[config.mk]
export PLATFORM = asap7
export DESIGN_NAME = sum_chunk_sequencer_flat
export DESIGN_NICKNAME = d
export VERILOG_FILES = /design/src/rtl/sum_chunk_sequencer_pkg.sv /design/src/rtl/sum_chunk_sequencer_if.sv /design/src/rtl/sum_chunk_add.sv /design/src/rtl/sum_chunk_sequencer.sv /design/src/flat_wrapper.sv
export SDC_FILE = /design/constraint.sdc
export NUM_CORES = 1
export LEC_CHECK = 0
export ABC_AREA = 1
export BUFFER_PORTS_ARGS = -buffer_cell BUFx3_ASAP7_75t_R
export CAP_MARGIN = 40
export CORE_ASPECT_RATIO = 2
export CORE_MARGIN = 1
export CORE_UTILIZATION = 55
export CORNER = BC
export DETAILED_ROUTE_END_ITERATION = 8
export PLACE_DENSITY = 0.78
export SLEW_MARGIN = 5
export SYNTH_ARGS = -nofsm -noshare
export SYNTH_HDL_FRONTEND = slang
export SYNTH_SLANG_ARGS = --single-unit
[constraint.sdc]
# times in ps, capacitances in fF
create_clock -name clk -period 205 [get_ports clk]
set_input_delay 41 -clock clk [delete_from_list [all_inputs] [get_ports clk]]
set_output_delay 41 -clock clk [all_outputs]
set_load 1 [all_outputs]
[src/rtl/sum_chunk_sequencer_pkg.sv]
// Shared types and defaults for the chunk-serial adder sequencer.
// Holds the FSM state encoding and the counter width helper.
package sum_pkg;

    typedef enum logic [1:0] {
        ST_IDLE = 2'd0,
        ST_RUN  = 2'd1,
        ST_DONE = 2'd2
    } state_t;

    localparam int SUM_N  = 128;
    localparam int SUM_CC = 16;

    // A single-chunk configuration still needs a one-bit counter.
    function automatic int count_width(input int cc);
        return (cc <= 1) ? 1 : $clog2(cc);
    endfunction

endpackage

[src/rtl/sum_chunk_sequencer_if.sv]
// Operand/result handshake bundle between source, sequencer and consumer.
interface sum_chunk_sequencer_if
    import sum_pkg::*;
#(
    parameter int N = SUM_N
);
    logic         in_valid;
    logic         in_ready;
    logic [N-1:0] a;
    logic [N-1:0] b;
    logic         out_valid;
    logic         out_ready;
    logic [N-1:0] sum;
    logic         cout;
    logic         busy;

    modport master (
        output in_valid, a, b, out_ready,
        input  in_ready, out_valid, sum, cout, busy
    );

    modport slave (
        input  in_valid, a, b, out_ready,
        output in_ready, out_valid, sum, cout, busy
    );
endinterface

[src/rtl/sum_chunk_add.sv]
// Combinational W-bit adder slice with carry in and carry out.
module sum_chunk_add #(
    parameter int W = 8
) (
    input  logic [W-1:0] a,
    input  logic [W-1:0] b,
    input  logic         cin,
    output logic [W-1:0] s,
    output logic         cout
);
    assign {cout, s} = {1'b0, a} + {1'b0, b} + {{W{1'b0}}, cin};
endmodule

[src/rtl/sum_chunk_sequencer.sv]
// Feeds an N-bit operand pair LSB-first through one W-bit adder slice over CC
// cycles, owning the inter-chunk carry, and presents the assembled sum.
module sum_chunk_sequencer
    import sum_pkg::*;
#(
    parameter int N  = SUM_N,
    parameter int CC = SUM_CC
) (
    input  logic clk,
    input  logic rst,
    sum_chunk_sequencer_if.slave bus
);
    localparam int W  = N / CC;
    localparam int CW = count_width(CC);
    localparam logic [CW-1:0] LAST = CW'(CC - 1);
    localparam logic [CW-1:0] ONE  = CW'(1);

    if ((CC < 1) || ((N % CC) != 0)) begin : g_bad_cc
        $error("sum_chunk_sequencer: N must be a positive multiple of CC");
    end

    state_t         r_state;
    logic [CW-1:0]  r_count;
    logic           r_carry;
    logic [N-1:0]   r_a_sh;
    logic [N-1:0]   r_b_sh;
    logic [N-1:0]   r_sum_sh;
    logic [N-1:0]   r_sum;
    logic           r_cout;
    logic           r_in_ready;
    logic           r_out_valid;
    logic           r_busy;

    logic [W-1:0]   w_res;
    logic           w_cout;
    logic [N-1:0]   w_sum_next;

    sum_chunk_add #(.W(W)) u_add (
        .a    (r_a_sh[W-1:0]),
        .b    (r_b_sh[W-1:0]),
        .cin  (r_carry),
        .s    (w_res),
        .cout (w_cout)
    );

    // New chunk enters at the MSB end; written as a wide shift so W==N also works.
    assign w_sum_next = N'({w_res, r_sum_sh} >> W);

    always_ff @(posedge clk or negedge rst) begin
        if (!rst) begin
            r_state     <= ST_IDLE;
            r_count     <= '0;
            r_carry     <= 1'b0;
            r_a_sh      <= '0;
            r_b_sh      <= '0;
            r_sum_sh    <= '0;
            r_sum       <= '0;
            r_cout      <= 1'b0;
            r_in_ready  <= 1'b1;
            r_out_valid <= 1'b0;
            r_busy      <= 1'b0;
        end else begin
            case (r_state)
                ST_IDLE: begin
                    if (bus.in_valid) begin
                        r_a_sh     <= bus.a;
                        r_b_sh     <= bus.b;
                        r_carry    <= 1'b0;
                        r_count    <= '0;
                        r_state    <= ST_RUN;
                        r_in_ready <= 1'b0;
                        r_busy     <= 1'b1;
                    end
                end
                ST_RUN: begin
                    r_a_sh   <= r_a_sh >> W;
                    r_b_sh   <= r_b_sh >> W;
                    r_sum_sh <= w_sum_next;
                    r_carry  <= w_cout;
                    // Published result only moves on completion so sum/cout hold during RUN.
                    if (r_count == LAST) begin
                        r_count     <= '0;
                        r_state     <= ST_DONE;
                        r_sum       <= w_sum_next;
                        r_cout      <= w_cout;
                        r_out_valid <= 1'b1;
                    end else begin
                        r_count <= r_count + ONE;
                    end
                end
                ST_DONE: begin
                    if (bus.out_ready) begin
                        r_state     <= ST_IDLE;
                        r_out_valid <= 1'b0;
                        r_in_ready  <= 1'b1;
                        r_busy      <= 1'b0;
                    end
                end
                default: begin
                    r_state     <= ST_IDLE;
                    r_out_valid <= 1'b0;
                    r_in_ready  <= 1'b1;
                    r_busy      <= 1'b0;
                end
            endcase
        end
    end

    assign bus.in_ready  = r_in_ready;
    assign bus.out_valid = r_out_valid;
    assign bus.sum       = r_sum;
    assign bus.cout      = r_cout;
    assign bus.busy      = r_busy;

endmodule

[src/flat_wrapper.sv]
// flat-port wrapper written by rule: the top's interface ports become plain ports
module sum_chunk_sequencer_flat import sum_pkg::*;
#(
    parameter int N  = SUM_N,
    parameter int CC = SUM_CC
)
  (clk, rst, bus_in_valid, bus_a, bus_b, bus_out_ready, bus_in_ready, bus_out_valid, bus_sum, bus_cout, bus_busy);
  sum_chunk_sequencer_if #(.N(N)) bus_i ();
  input  logic clk;
  input  logic rst;
  input wire logic [$bits(bus_i.in_valid)-1:0] bus_in_valid;
  input wire logic [$bits(bus_i.a)-1:0] bus_a;
  input wire logic [$bits(bus_i.b)-1:0] bus_b;
  input wire logic [$bits(bus_i.out_ready)-1:0] bus_out_ready;
  output wire logic [$bits(bus_i.in_ready)-1:0] bus_in_ready;
  output wire logic [$bits(bus_i.out_valid)-1:0] bus_out_valid;
  output wire logic [$bits(bus_i.sum)-1:0] bus_sum;
  output wire logic [$bits(bus_i.cout)-1:0] bus_cout;
  output wire logic [$bits(bus_i.busy)-1:0] bus_busy;
  assign bus_i.in_valid = bus_in_valid;
  assign bus_i.a = bus_a;
  assign bus_i.b = bus_b;
  assign bus_i.out_ready = bus_out_ready;
  assign bus_in_ready = bus_i.in_ready;
  assign bus_out_valid = bus_i.out_valid;
  assign bus_sum = bus_i.sum;
  assign bus_cout = bus_i.cout;
  assign bus_busy = bus_i.busy;
  sum_chunk_sequencer #(.N(N), .CC(CC)) u_core (.clk(clk), .rst(rst), .bus(bus_i));
endmodule
==> flow_summary.ini, run 1 <==
[route]
drcViolationCount = 0
drtIter0Drc = 707
ant_nets = 0
drt_pre_antenna_iters = 6
vias = 27069
viasPerCell = 6.675
wirelength_um = 8535
wire_per_inst_um = 2.105

[timing]
fin_ws_ps = -7.168
fin_crit_ps = 212.2
hold_viol_final = 0
setup_viol = 97
maxSlewViolCount = 0
finalClockSkew_ps = 7.346
min_period_over_period = 1.035
worst_pin_slew_ps = 154.5
rsz0062_at_grt = true
fmax_mhz = 4713
slew_headroom = 0.5170

[flow_run]
drv_cap = 0

[synth]
synth_most_common_cell = AO21x1
synth_top_area_cell = DFFASRHQNx1
ys_types = 23
synth-seq-cells = 515
syn_area_um2 = 359.5
ys.flop_type = DFFASRHQNx1
avgSynthCellArea_um2 = 0.1429
ys_top_cells_by_area = DFFASRHQNx1 (54%), AO21x1 (18%), NOR2x1 (15%), INVx1 (3.3%), AND3x1 (3.0%)
synth-async-reset-ratio = 1.000
synth_top_area_share = 0.5431
ys_warn_count = 1
seq_area_frac_synth = 0.5431
synthCells = 2515
yosys-top-cells-count = AO21x1 (722), NOR2x1 (608), DFFASRHQNx1 (515)

[cts]
cts.sinks = 515
cts_tree = built
cts_max_level = 1
cts_root_buffer = BUFx8
clk_path_buf_depth = 3
numCtsBuffers = 23
clk_latency_ps = 75
clk_pin_slew_ps = 19

[grt]
grt_start_max_net_pins = 70
grt_pass1_vias = 25300
grt_overflow_total = 0
grt_usage = 0.1304
grt_pass1_wl_um = 13140

[setup_path]
crit_path_max_fanout = 61
crit_arrival_ps = 267
required_ps = 260
cp_cell_sequence = INVx2 > NOR2x2 > INVx6 > BUFx24 > NOR2x1 > AO21x1 > AO21x1
cp_common_cell = AO21x1
critical-path-max-stage-delay_ps = 47
critPathTopFamily = flip-flops
critPathLaunchType = flip-flop
end_kind = flip-flop
worst-path-buf-inv = 3
crit_slowest_cell = DFFASRHQNx1
crit_type = flip-flop to flip-flop

[pwr]
swShare = 0.3773
intPower_uw = 11190
clockPowerShare = 0.134
p_per_area_nw_per_um2 = 38530
leakagePower_uw = 0.2215
p_comb_frac = 0.479
peakVddDrop_mv = 11.85
switchingPower_uw = 6784
power_frac_seq = 0.387

[floorplanning]
ios = 392
start_util = 0.5550
std_cell_rows = 133
dieArea_um2 = 766.0
die_height_um = 38.15
core_area_um2 = 647.7
die_x_um = 20.08

[place]
port_buffers = 391
place.gp.congestion = 0.5623
place_inst = 3635
dp_hpwl_um = 6023

[min_path]
holdCritPathClass = primary input to flip-flop

[status]
failed_checks = setup timing
outcome = finished, violations left

[finish]
area_growth_pct = 29.81
layout-drive-gt1-share = 0.2579
final_cells = 4055
n_fill_cell = 2903
antenna_cells = 0
nets = 4038
post-route-util = 0.7205
-- placed cells by master, fill, tap and decap left out, types with 10 or more instances in the layout --
cell / count
AO21x1: 721
NOR2x1: 602
DFFASRHQNx1: 515
TIEHIx1: 515
BUFx3: 444
BUFx2: 370
INVx1: 268
AND3x1: 124
BUFx6f: 57
NAND2x1: 24
BUFx16f: 21
BUFx12f: 19
AO22x1: 16
AOI21x1: 13
OA21x2: 11
XOR2x2: 10
-- cell families (layout without fill, tap and decap cells) --
logic type                 count (synthesis)  after routing  share of synthesized area
DFF                                      515            515                     0.5431
adders and majority gates                  2              2                   0.001136
AOI/OAI and AO/OA                        774            774                     0.1929
xor gates and xnor gates                  12             12                   0.005354
buffers and inverters                    450           1210                    0.07187
other                                      1            515                  0.0001217
and+or+nand+nor                          761            761                     0.1855
-- worst paths after layout --
path,startpoint,to,slack (ps),depth (start not counted)
max,u_core.r_state[1]$_DFFE_PN0P_,u_core.r_b_sh[111]$_DFFE_PN0P_,-7,7
min,bus_a[88],u_core.r_a_sh[88]$_DFFE_PN0P_,4,4
max reg2reg,u_core.r_state[1]$_DFFE_PN0P_,u_core.r_b_sh[111]$_DFFE_PN0P_,-7,7
min reg2reg,u_core.bus.in_ready$_DFFE_PN1P_,u_core.bus.in_ready$_DFFE_PN1P_,41,1
max in group asynchronous,rst,u_core.bus.in_ready$_DFFE_PN1P_,93,4
min in group asynchronous,rst,u_core.bus.sum[78]$_DFFE_PN0P_,14,4
-- worst min-delay path, delay by kind of cell --
family / cells / cell delay [ps]
buf+inv: 2 / 22
compound gates: 2 / 29
-- area by class of cell --
class,instances,area (um2),share of cell area
Tie cell,515,22.53,0.04827
Multi-Input combinational cell,1549,138.8,0.2975
Inverter,273,12.09,0.02590
Sequential cell,515,195.2,0.4184
Clock inverter,10,1.196,0.002562
Timing Repair Buffer,899,81.24,0.1741
Tap cell,266,7.757,0.01662
Clock buffer,28,7.786,0.01668
-- stage by stage --
step / area, um2 / setup slack, ps / total power, uW / TNS (ps) / hold WS [ps]
3_5_place_dp: 425.8 / 2.630 / 15080 / 0 / 41.05
3_3_place_gp: 425.8 / 6.125 / 14920 / 0 / 39.78
5_1_grt: 466.6 / -12.63 / 18510 / -1122 / -0.002505
2_1_floorplan: 382.0 / 10.91 / 13300 / 0 / 15.21
4_1_cts: 461.1 / -0.08671 / 17620 / -0.08671 / 0.09899
6_report: 466.6 / -7.168 / 17980 / -180.3 / 3.782
-- timing repair --
| action | CTS | global route |
|---|---|---|
| hold buffers | 358 | 10 |
| setup buffers | 2 | 6 |
| hold endpoints to repair | 325 | 10 |
| setup endpoints to repair | 28 | 208 |
| pin swaps | 0 | 17 |
| gates resized for setup | 1 | 57 |
| gates cloned | 0 | 6 |
-- metal layers --
layer,vias to the layer above,track usage,wire length (um)
M2,14826,0.2844,2600
M3,2029,0.2987,4708
M4,184,0.03009,1042
M5,0,0.02036,183
M7,-,0,0
M1,10030,-,-
M6,0,0,0
-- sequential cells by signal, indices dropped and copies added, names as in the netlist --
name,flops
u_core.r_a_sh,128
u_core.bus.sum,128
u_core.r_sum_sh,120
u_core.r_state,2
u_core.r_b_sh,128
u_core.r_count,4
u_core.bus.out_valid,1
u_core.bus.busy,1
u_core.bus.cout,1
u_core.r_carry,1
u_core.bus.in_ready,1
-- power groups by stage --
stage / logic [uW] / registers, uW / clock network (uW)
2_1_floorplan: 6440 / 6860 / 0
3_3_place_gp: 7940 / 6990 / 0
3_5_place_dp: 8070 / 7010 / 0
4_1_cts: 8260 / 6940 / 2420
5_1_grt: 8960 / 7030 / 2520
6_report: 8610 / 6960 / 2410
No activity file was read; power rests on OpenSTA's default activity.
==> inputs of run 2 (changes only) <==
--- a/config.mk
+++ b/config.mk
@@ -14,6 +14,7 @@
 export CORNER = BC
 export DETAILED_ROUTE_END_ITERATION = 8
 export PLACE_DENSITY = 0.78
+export RECOVER_POWER = 50
 export SLEW_MARGIN = 5
 export SYNTH_ARGS = -nofsm -noshare
 export SYNTH_HDL_FRONTEND = slang
==> run 2 against run 1 <==
The flow still finishes with violations (setup timing). Via count decreased by 0.11%. Design area decreased by 0.17%. Power about the same. Critical path depth unchanged. Clock skew increased by 0.42 ps. Sequential cell count unchanged. Global-route usage unchanged. Register-to-register slack about the same. Cell count unchanged. Core utilization decreased by 0.12 points. Sequential share of layout area increased by 0.071 points. Critical path type unchanged. Highest routed layer unchanged.
==> flow_summary.ini, run 2 (same netlist as run 1, synthesis figures left out) <==
[route]
drt_pre_antenna_iters = 6
wire_per_inst_um = 2.102
wirelength_um = 8524
drtIter0Drc = 634
drcViolationCount = 0
viasPerCell = 6.668
ant_nets = 0
vias = 27038

[min_path]
holdCritPathClass = primary input to flip-flop
hold_path_end = u_core.r_b_sh[93]$_DFFE_PN0P_
worstHoldStart = bus_b[93]
hold_depth = 4

[finish]
area_growth_pct = 29.59
layout-drive-gt1-share = 0.2579
antenna_cells = 0
mostFrequentLayoutCell = AO21x1
multiInputGateArea_um2 = 138.8
post-route-util = 0.7193
final_cells = 4055
final_cell_mix = AO21x1 (721), NOR2x1 (602), DFFASRHQNx1 (515), TIEHIx1 (515), BUFx3 (429)
nets = 4038
seqCellArea_um2 = 195.2
n_fill_cell = 2917

[timing]
fin_crit_ps = 212.9
slew_headroom = 0.5189
fin_ws_ps = -7.855
rsz0062_at_grt = true
setup_viol = 134
whs_ps = 3.662
maxSlewViolCount = 0
worst_pin_slew_ps = 154.0
hold_viol_final = 0
finalClockSkew_ps = 7.763
min_period_over_period = 1.038
fmax_mhz = 4698

[setup_path]
critical_path.startpoint = u_core.r_state[1]$_DFFE_PN0P_
crit_path_max_fanout = 61
crit_type = flip-flop to flip-flop
timing.rr.start = u_core.r_state[1]$_DFFE_PN0P_
crit_arrival_ps = 268
reg2regPathDepth = 7
end_kind = flip-flop
critPathLaunchType = flip-flop
regToRegEndpoint = u_core.r_b_sh[111]$_DFFE_PN0P_
r2r_setup_slack_ps = -8
required_ps = 260

[floorplanning]
die_height_um = 38.15
start_util = 0.5550
std_cell_rows = 133
ios = 392
core_area_um2 = 647.7
die_x_um = 20.08
dieArea_um2 = 766.0

[grt]
grt_pass1_vias = 25300
grt_usage = 0.1304
grt_pass1_wl_um = 13140
grt_start_max_net_pins = 70
grt_overflow_total = 0

[flow_run]
drv_cap = 0

[status]
outcome = finished, violations left
failed_checks = setup timing

[place]
place_inst = 3635
pre_cts_slack_ps = 2.630
place.gp.congestion = 0.5623
port_buffers = 391
dp_hpwl_um = 6023

[cts]
cts_max_level = 1
cts_root_buffer = BUFx8
clk_latency_ps = 75
cts.sinks = 515
clk_pin_slew_ps = 21
clk_path_buf_depth = 3
numCtsBuffers = 23
cts_tree = built

[pwr]
leakagePower_uw = 0.2205
p_per_area_nw_per_um2 = 38570
totalPowerFinal_uw = 17970
peakVddDrop_mv = 11.85
==> run 2: cell types whose count changed in the layout (fill, tap and decap cells not counted) <==
cell | previous run | this run
BUFx2 | 370 | 392
BUFx10 | 2 | 1
BUFx6f | 57 | 51
BUFx3 | 444 | 429
==> run 2: worst max path at each step <==
stage | slack, ps | end | cells past startpoint
3_5_place_dp | 3 | u_core.r_sum_sh[126]$_DFFE_PN0P_ | 8
3_3_place_gp | 6 | u_core.r_sum_sh[126]$_DFFE_PN0P_ | 8
6_report | -8 | u_core.r_b_sh[111]$_DFFE_PN0P_ | 7
2_1_floorplan | 11 | u_core.bus.sum[121]$_DFFE_PN0P_ | 7
5_1_grt | -13 | u_core.r_b_sh[111]$_DFFE_PN0P_ | 7
4_1_cts | -0.09 | u_core.r_b_sh[104]$_DFFE_PN0P_ | 7
==> run 2: what timing repair did <==
item,CTS,global route
endpoints found under the hold margin,325,10
setup endpoints to repair,28,208
cloned,0,6
gates resized for setup,1,57
pin swaps,0,17
hold buffers,358,10
setup buffers,2,6
==> run 2: final cells by class <==
class                           count  area share
Tie cell                          515     0.04836
Clock buffer                       28     0.01671
Timing Repair Buffer              899      0.1727
Multi-Input combinational cell   1549      0.2980
Clock inverter                     10    0.002566
Tap cell                          266     0.01665
Inverter                          273     0.02595
Sequential cell                   515      0.4191
==> run 2: metal layers <==
| layer | routed length [um] | global-route usage | part of all wire |
|---|---|---|---|
| M2 | 2579 | 0.2844 | 0.30 |
| M3 | 4700 | 0.2987 | 0.55 |
| M4 | 1060 | 0.03009 | 0.12 |
| M5 | 183 | 0.02036 | 0.021 |
| M6 | 0 | 0 | 0 |
| M7 | 0 | 0 | 0 |
==> run 2: power by group <==
part / internal [uW] / switching (uW) / total [uW]
logic: 4350 / 4250 / 8600
registers: 5720 / 1240 / 6960
clock network: 1110 / 1300 / 2410
total: 11200 / 6780 / 18000
==> run 2: worst max-delay path, cell delays in order (launching register included) <==
cell and delay (ps):
DFFASRHQNx1 47, INVx2 10, NOR2x2 18, INVx6 10, BUFx24 22, NOR2x1 19
AO21x1 16, AO21x1 14
==> run 2: per-stage QoR <==
step | TNS [ps] | cell area [um2]
2_1_floorplan | 0 | 382.0
3_5_place_dp | 0 | 425.8
4_1_cts | -0.08671 | 461.1
6_report | -282.6 | 465.8
5_1_grt | -1122 | 465.8
3_3_place_gp | 0 | 425.8
==> inputs of run 3 (changes only) <==
--- a/config.mk
+++ b/config.mk
@@ -9,7 +9,7 @@
 export BUFFER_PORTS_ARGS = -buffer_cell BUFx3_ASAP7_75t_R
 export CAP_MARGIN = 40
 export CORE_ASPECT_RATIO = 2
-export CORE_MARGIN = 1
+export CORE_MARGIN = 1.2
 export CORE_UTILIZATION = 55
 export CORNER = BC
 export DETAILED_ROUTE_END_ITERATION = 8
==> run 3 against run 2 <==
The flow still finishes with violations (setup timing). Cell count did not move. Combinational power fell by 0.7%. Via count barely moved. Critical path depth did not move. Core utilization rose by 0.29 points. First-iteration DRC count rose by 20%. Worst hold slack got worse by 2.1 ps. Clock power rose by 4%. Clock skew rose by 1.1 ps. Design area barely moved. Setup slack improved by 5.8 ps. Highest routed layer unchanged.
==> flow_summary.ini, run 3 (same netlist as run 1, synthesis figures left out) <==
[cts]
cts.sinks = 515
clk_path_buf_depth = 3
cts_tree = built
clk_latency_ps = 75
cts_max_level = 1
clk_pin_slew_ps = 28
cts_root_buffer = BUFx8
numCtsBuffers = 23

[finish]
area_growth_pct = 29.71
nets = 4036
mostFrequentLayoutCell = AO21x1
antenna_cells = 0
post-route-util = 0.7221
stdcell_area_um2 = 466.3
layout-drive-gt1-share = 0.2592
final_cell_mix = AO21x1 (721), NOR2x1 (597), DFFASRHQNx1 (515), TIEHIx1 (515), BUFx3 (428)
final_cells = 4055

[timing]
min_period_over_period = 1.010
setup_viol = 9
slew_headroom = 0.4687
rsz0062_at_grt = true
worst_pin_slew_ps = 170.0
hold_viol_final = 0
maxSlewViolCount = 0
fin_ws_ps = -2.091
fin_crit_ps = 207.1
fmax_mhz = 4829
finalClockSkew_ps = 8.850

[setup_path]
end_kind = flip-flop
crit_type = flip-flop to flip-flop
crit_end = u_core.r_a_sh[61]$_DFFE_PN0P_
r2r_setup_slack_ps = -2
required_ps = 263
timing.rr.start = u_core.r_state[1]$_DFFE_PN0P_
critPathLaunchType = flip-flop
reg2regPathDepth = 7
crit_path_max_fanout = 33
critical_path.startpoint = u_core.r_state[1]$_DFFE_PN0P_
regToRegEndpoint = u_core.r_a_sh[61]$_DFFE_PN0P_
crit_arrival_ps = 266

[pwr]
totalPowerFinal_uw = 18000
p_per_area_nw_per_um2 = 38600
leakagePower_uw = 0.2196
peakVddDrop_mv = 13.09

[route]
ant_nets = 0
wire_per_inst_um = 2.146
wirelength_um = 8704
dr_wl_m4_um = 1187
drt_pre_antenna_iters = 4
wl_m2_um = 2592
wl_m3_um = 4719
viasPerCell = 6.669
vias = 27041
drtIter0Drc = 761
drcViolationCount = 0

[flow_run]
drv_cap = 0

[min_path]
holdCritPathClass = primary input to flip-flop

[floorplanning]
ios = 392
dieArea_um2 = 789.5
die_height_um = 38.55
std_cell_rows = 133
start_util = 0.5567
core_area_um2 = 645.7
die_x_um = 20.48

[status]
failed_checks = setup timing
outcome = finished, violations left

[grt]
grt_overflow_total = 0
grt_start_max_net_pins = 57
grt_usage = 0.1289
grt_pass1_vias = 25444
grt_pass1_wl_um = 13320

[place]
dp_hpwl_um = 6033
port_buffers = 391
place.gp.congestion = 0.5829
pre_cts_slack_ps = 2.215
place_inst = 3619
place_area_um2 = 424.0
## run 3: layer usage
| layer | global-route usage | part of all wire | vias to the layer above |
|---|---|---|---|
| M2 | 0.2794 | 0.30 | 14685 |
| M3 | 0.2909 | 0.54 | 2141 |
| M5 | 0.02356 | 0.024 | 0 |
| M1 | - | - | 10028 |
| M6 | 0 | 0 | 0 |
| M7 | 0 | 0 | - |
| M4 | 0.03251 | 0.14 | 187 |
## run 3: repair_timing
item / in CTS / in global routing
setup buffers: 0 / 8
hold endpoints to repair: 300 / 11
hold buffers: 372 / 11
gates cloned: 0 / 5
pin swaps: 0 / 5
gates resized for setup: 1 / 74
setup endpoints to repair: 8 / 356
## run 3: area by class of cell
type | count | area [um2]
inverter | 273 | 12.32
tie | 515 | 22.53
clock buffer | 32 | 8.748
fill | 2982 | 179.4
tap | 266 | 7.757
multi-input combinational | 1549 | 139.0
timing repair inverter | 1 | 0.08748
timing repair buffer | 896 | 79.68
sequential | 515 | 195.2
clock inverter | 8 | 0.9040
## run 3: per-stage QoR
step / setup TNS, ps / hold slack (ps)
finish: -11.05 / 1.513
global route: -283.3 / -0.09608
CTS: 0 / 0.006384
detailed placement: 0 / 43.91
global placement: 0 / 42.86
floorplan: 0 / 15.21
## run 3: power by group
group          switching, uW  leakage, uW  internal [uW]  total, uW
Sequential              1240       0.0567           5720       6960
Clock                   1270      0.00917           1230       2500
Combinational           4260        0.154           4270       8540
## run 3: how the worst min path moves through the flow
stage	from	to	slack, ps	cells after the start
floorplan	rst	u_core.bus.in_ready$_DFFE_PN1P_	15	0
global placement	u_core.bus.in_ready$_DFFE_PN1P_	u_core.bus.in_ready$_DFFE_PN1P_	43	1
detailed placement	rst	u_core.bus.sum[77]$_DFFE_PN0P_	44	1
CTS	bus_b[47]	u_core.r_b_sh[47]$_DFFE_PN0P_	0.006	4
global route	bus_a[63]	u_core.r_a_sh[63]$_DFFE_PN0P_	-0.1	4
finish	bus_a[43]	u_core.r_a_sh[43]$_DFFE_PN0P_	2	4
## run 3: worst max-delay path, stage by stage (launching register included)
cell	delay, ps
DFFASRHQNx1	50
INVx2	13
NOR2x2	14
AO21x2	30
BUFx12f	21
BUFx12f	21
NOR2x1	12
AO21x1	13
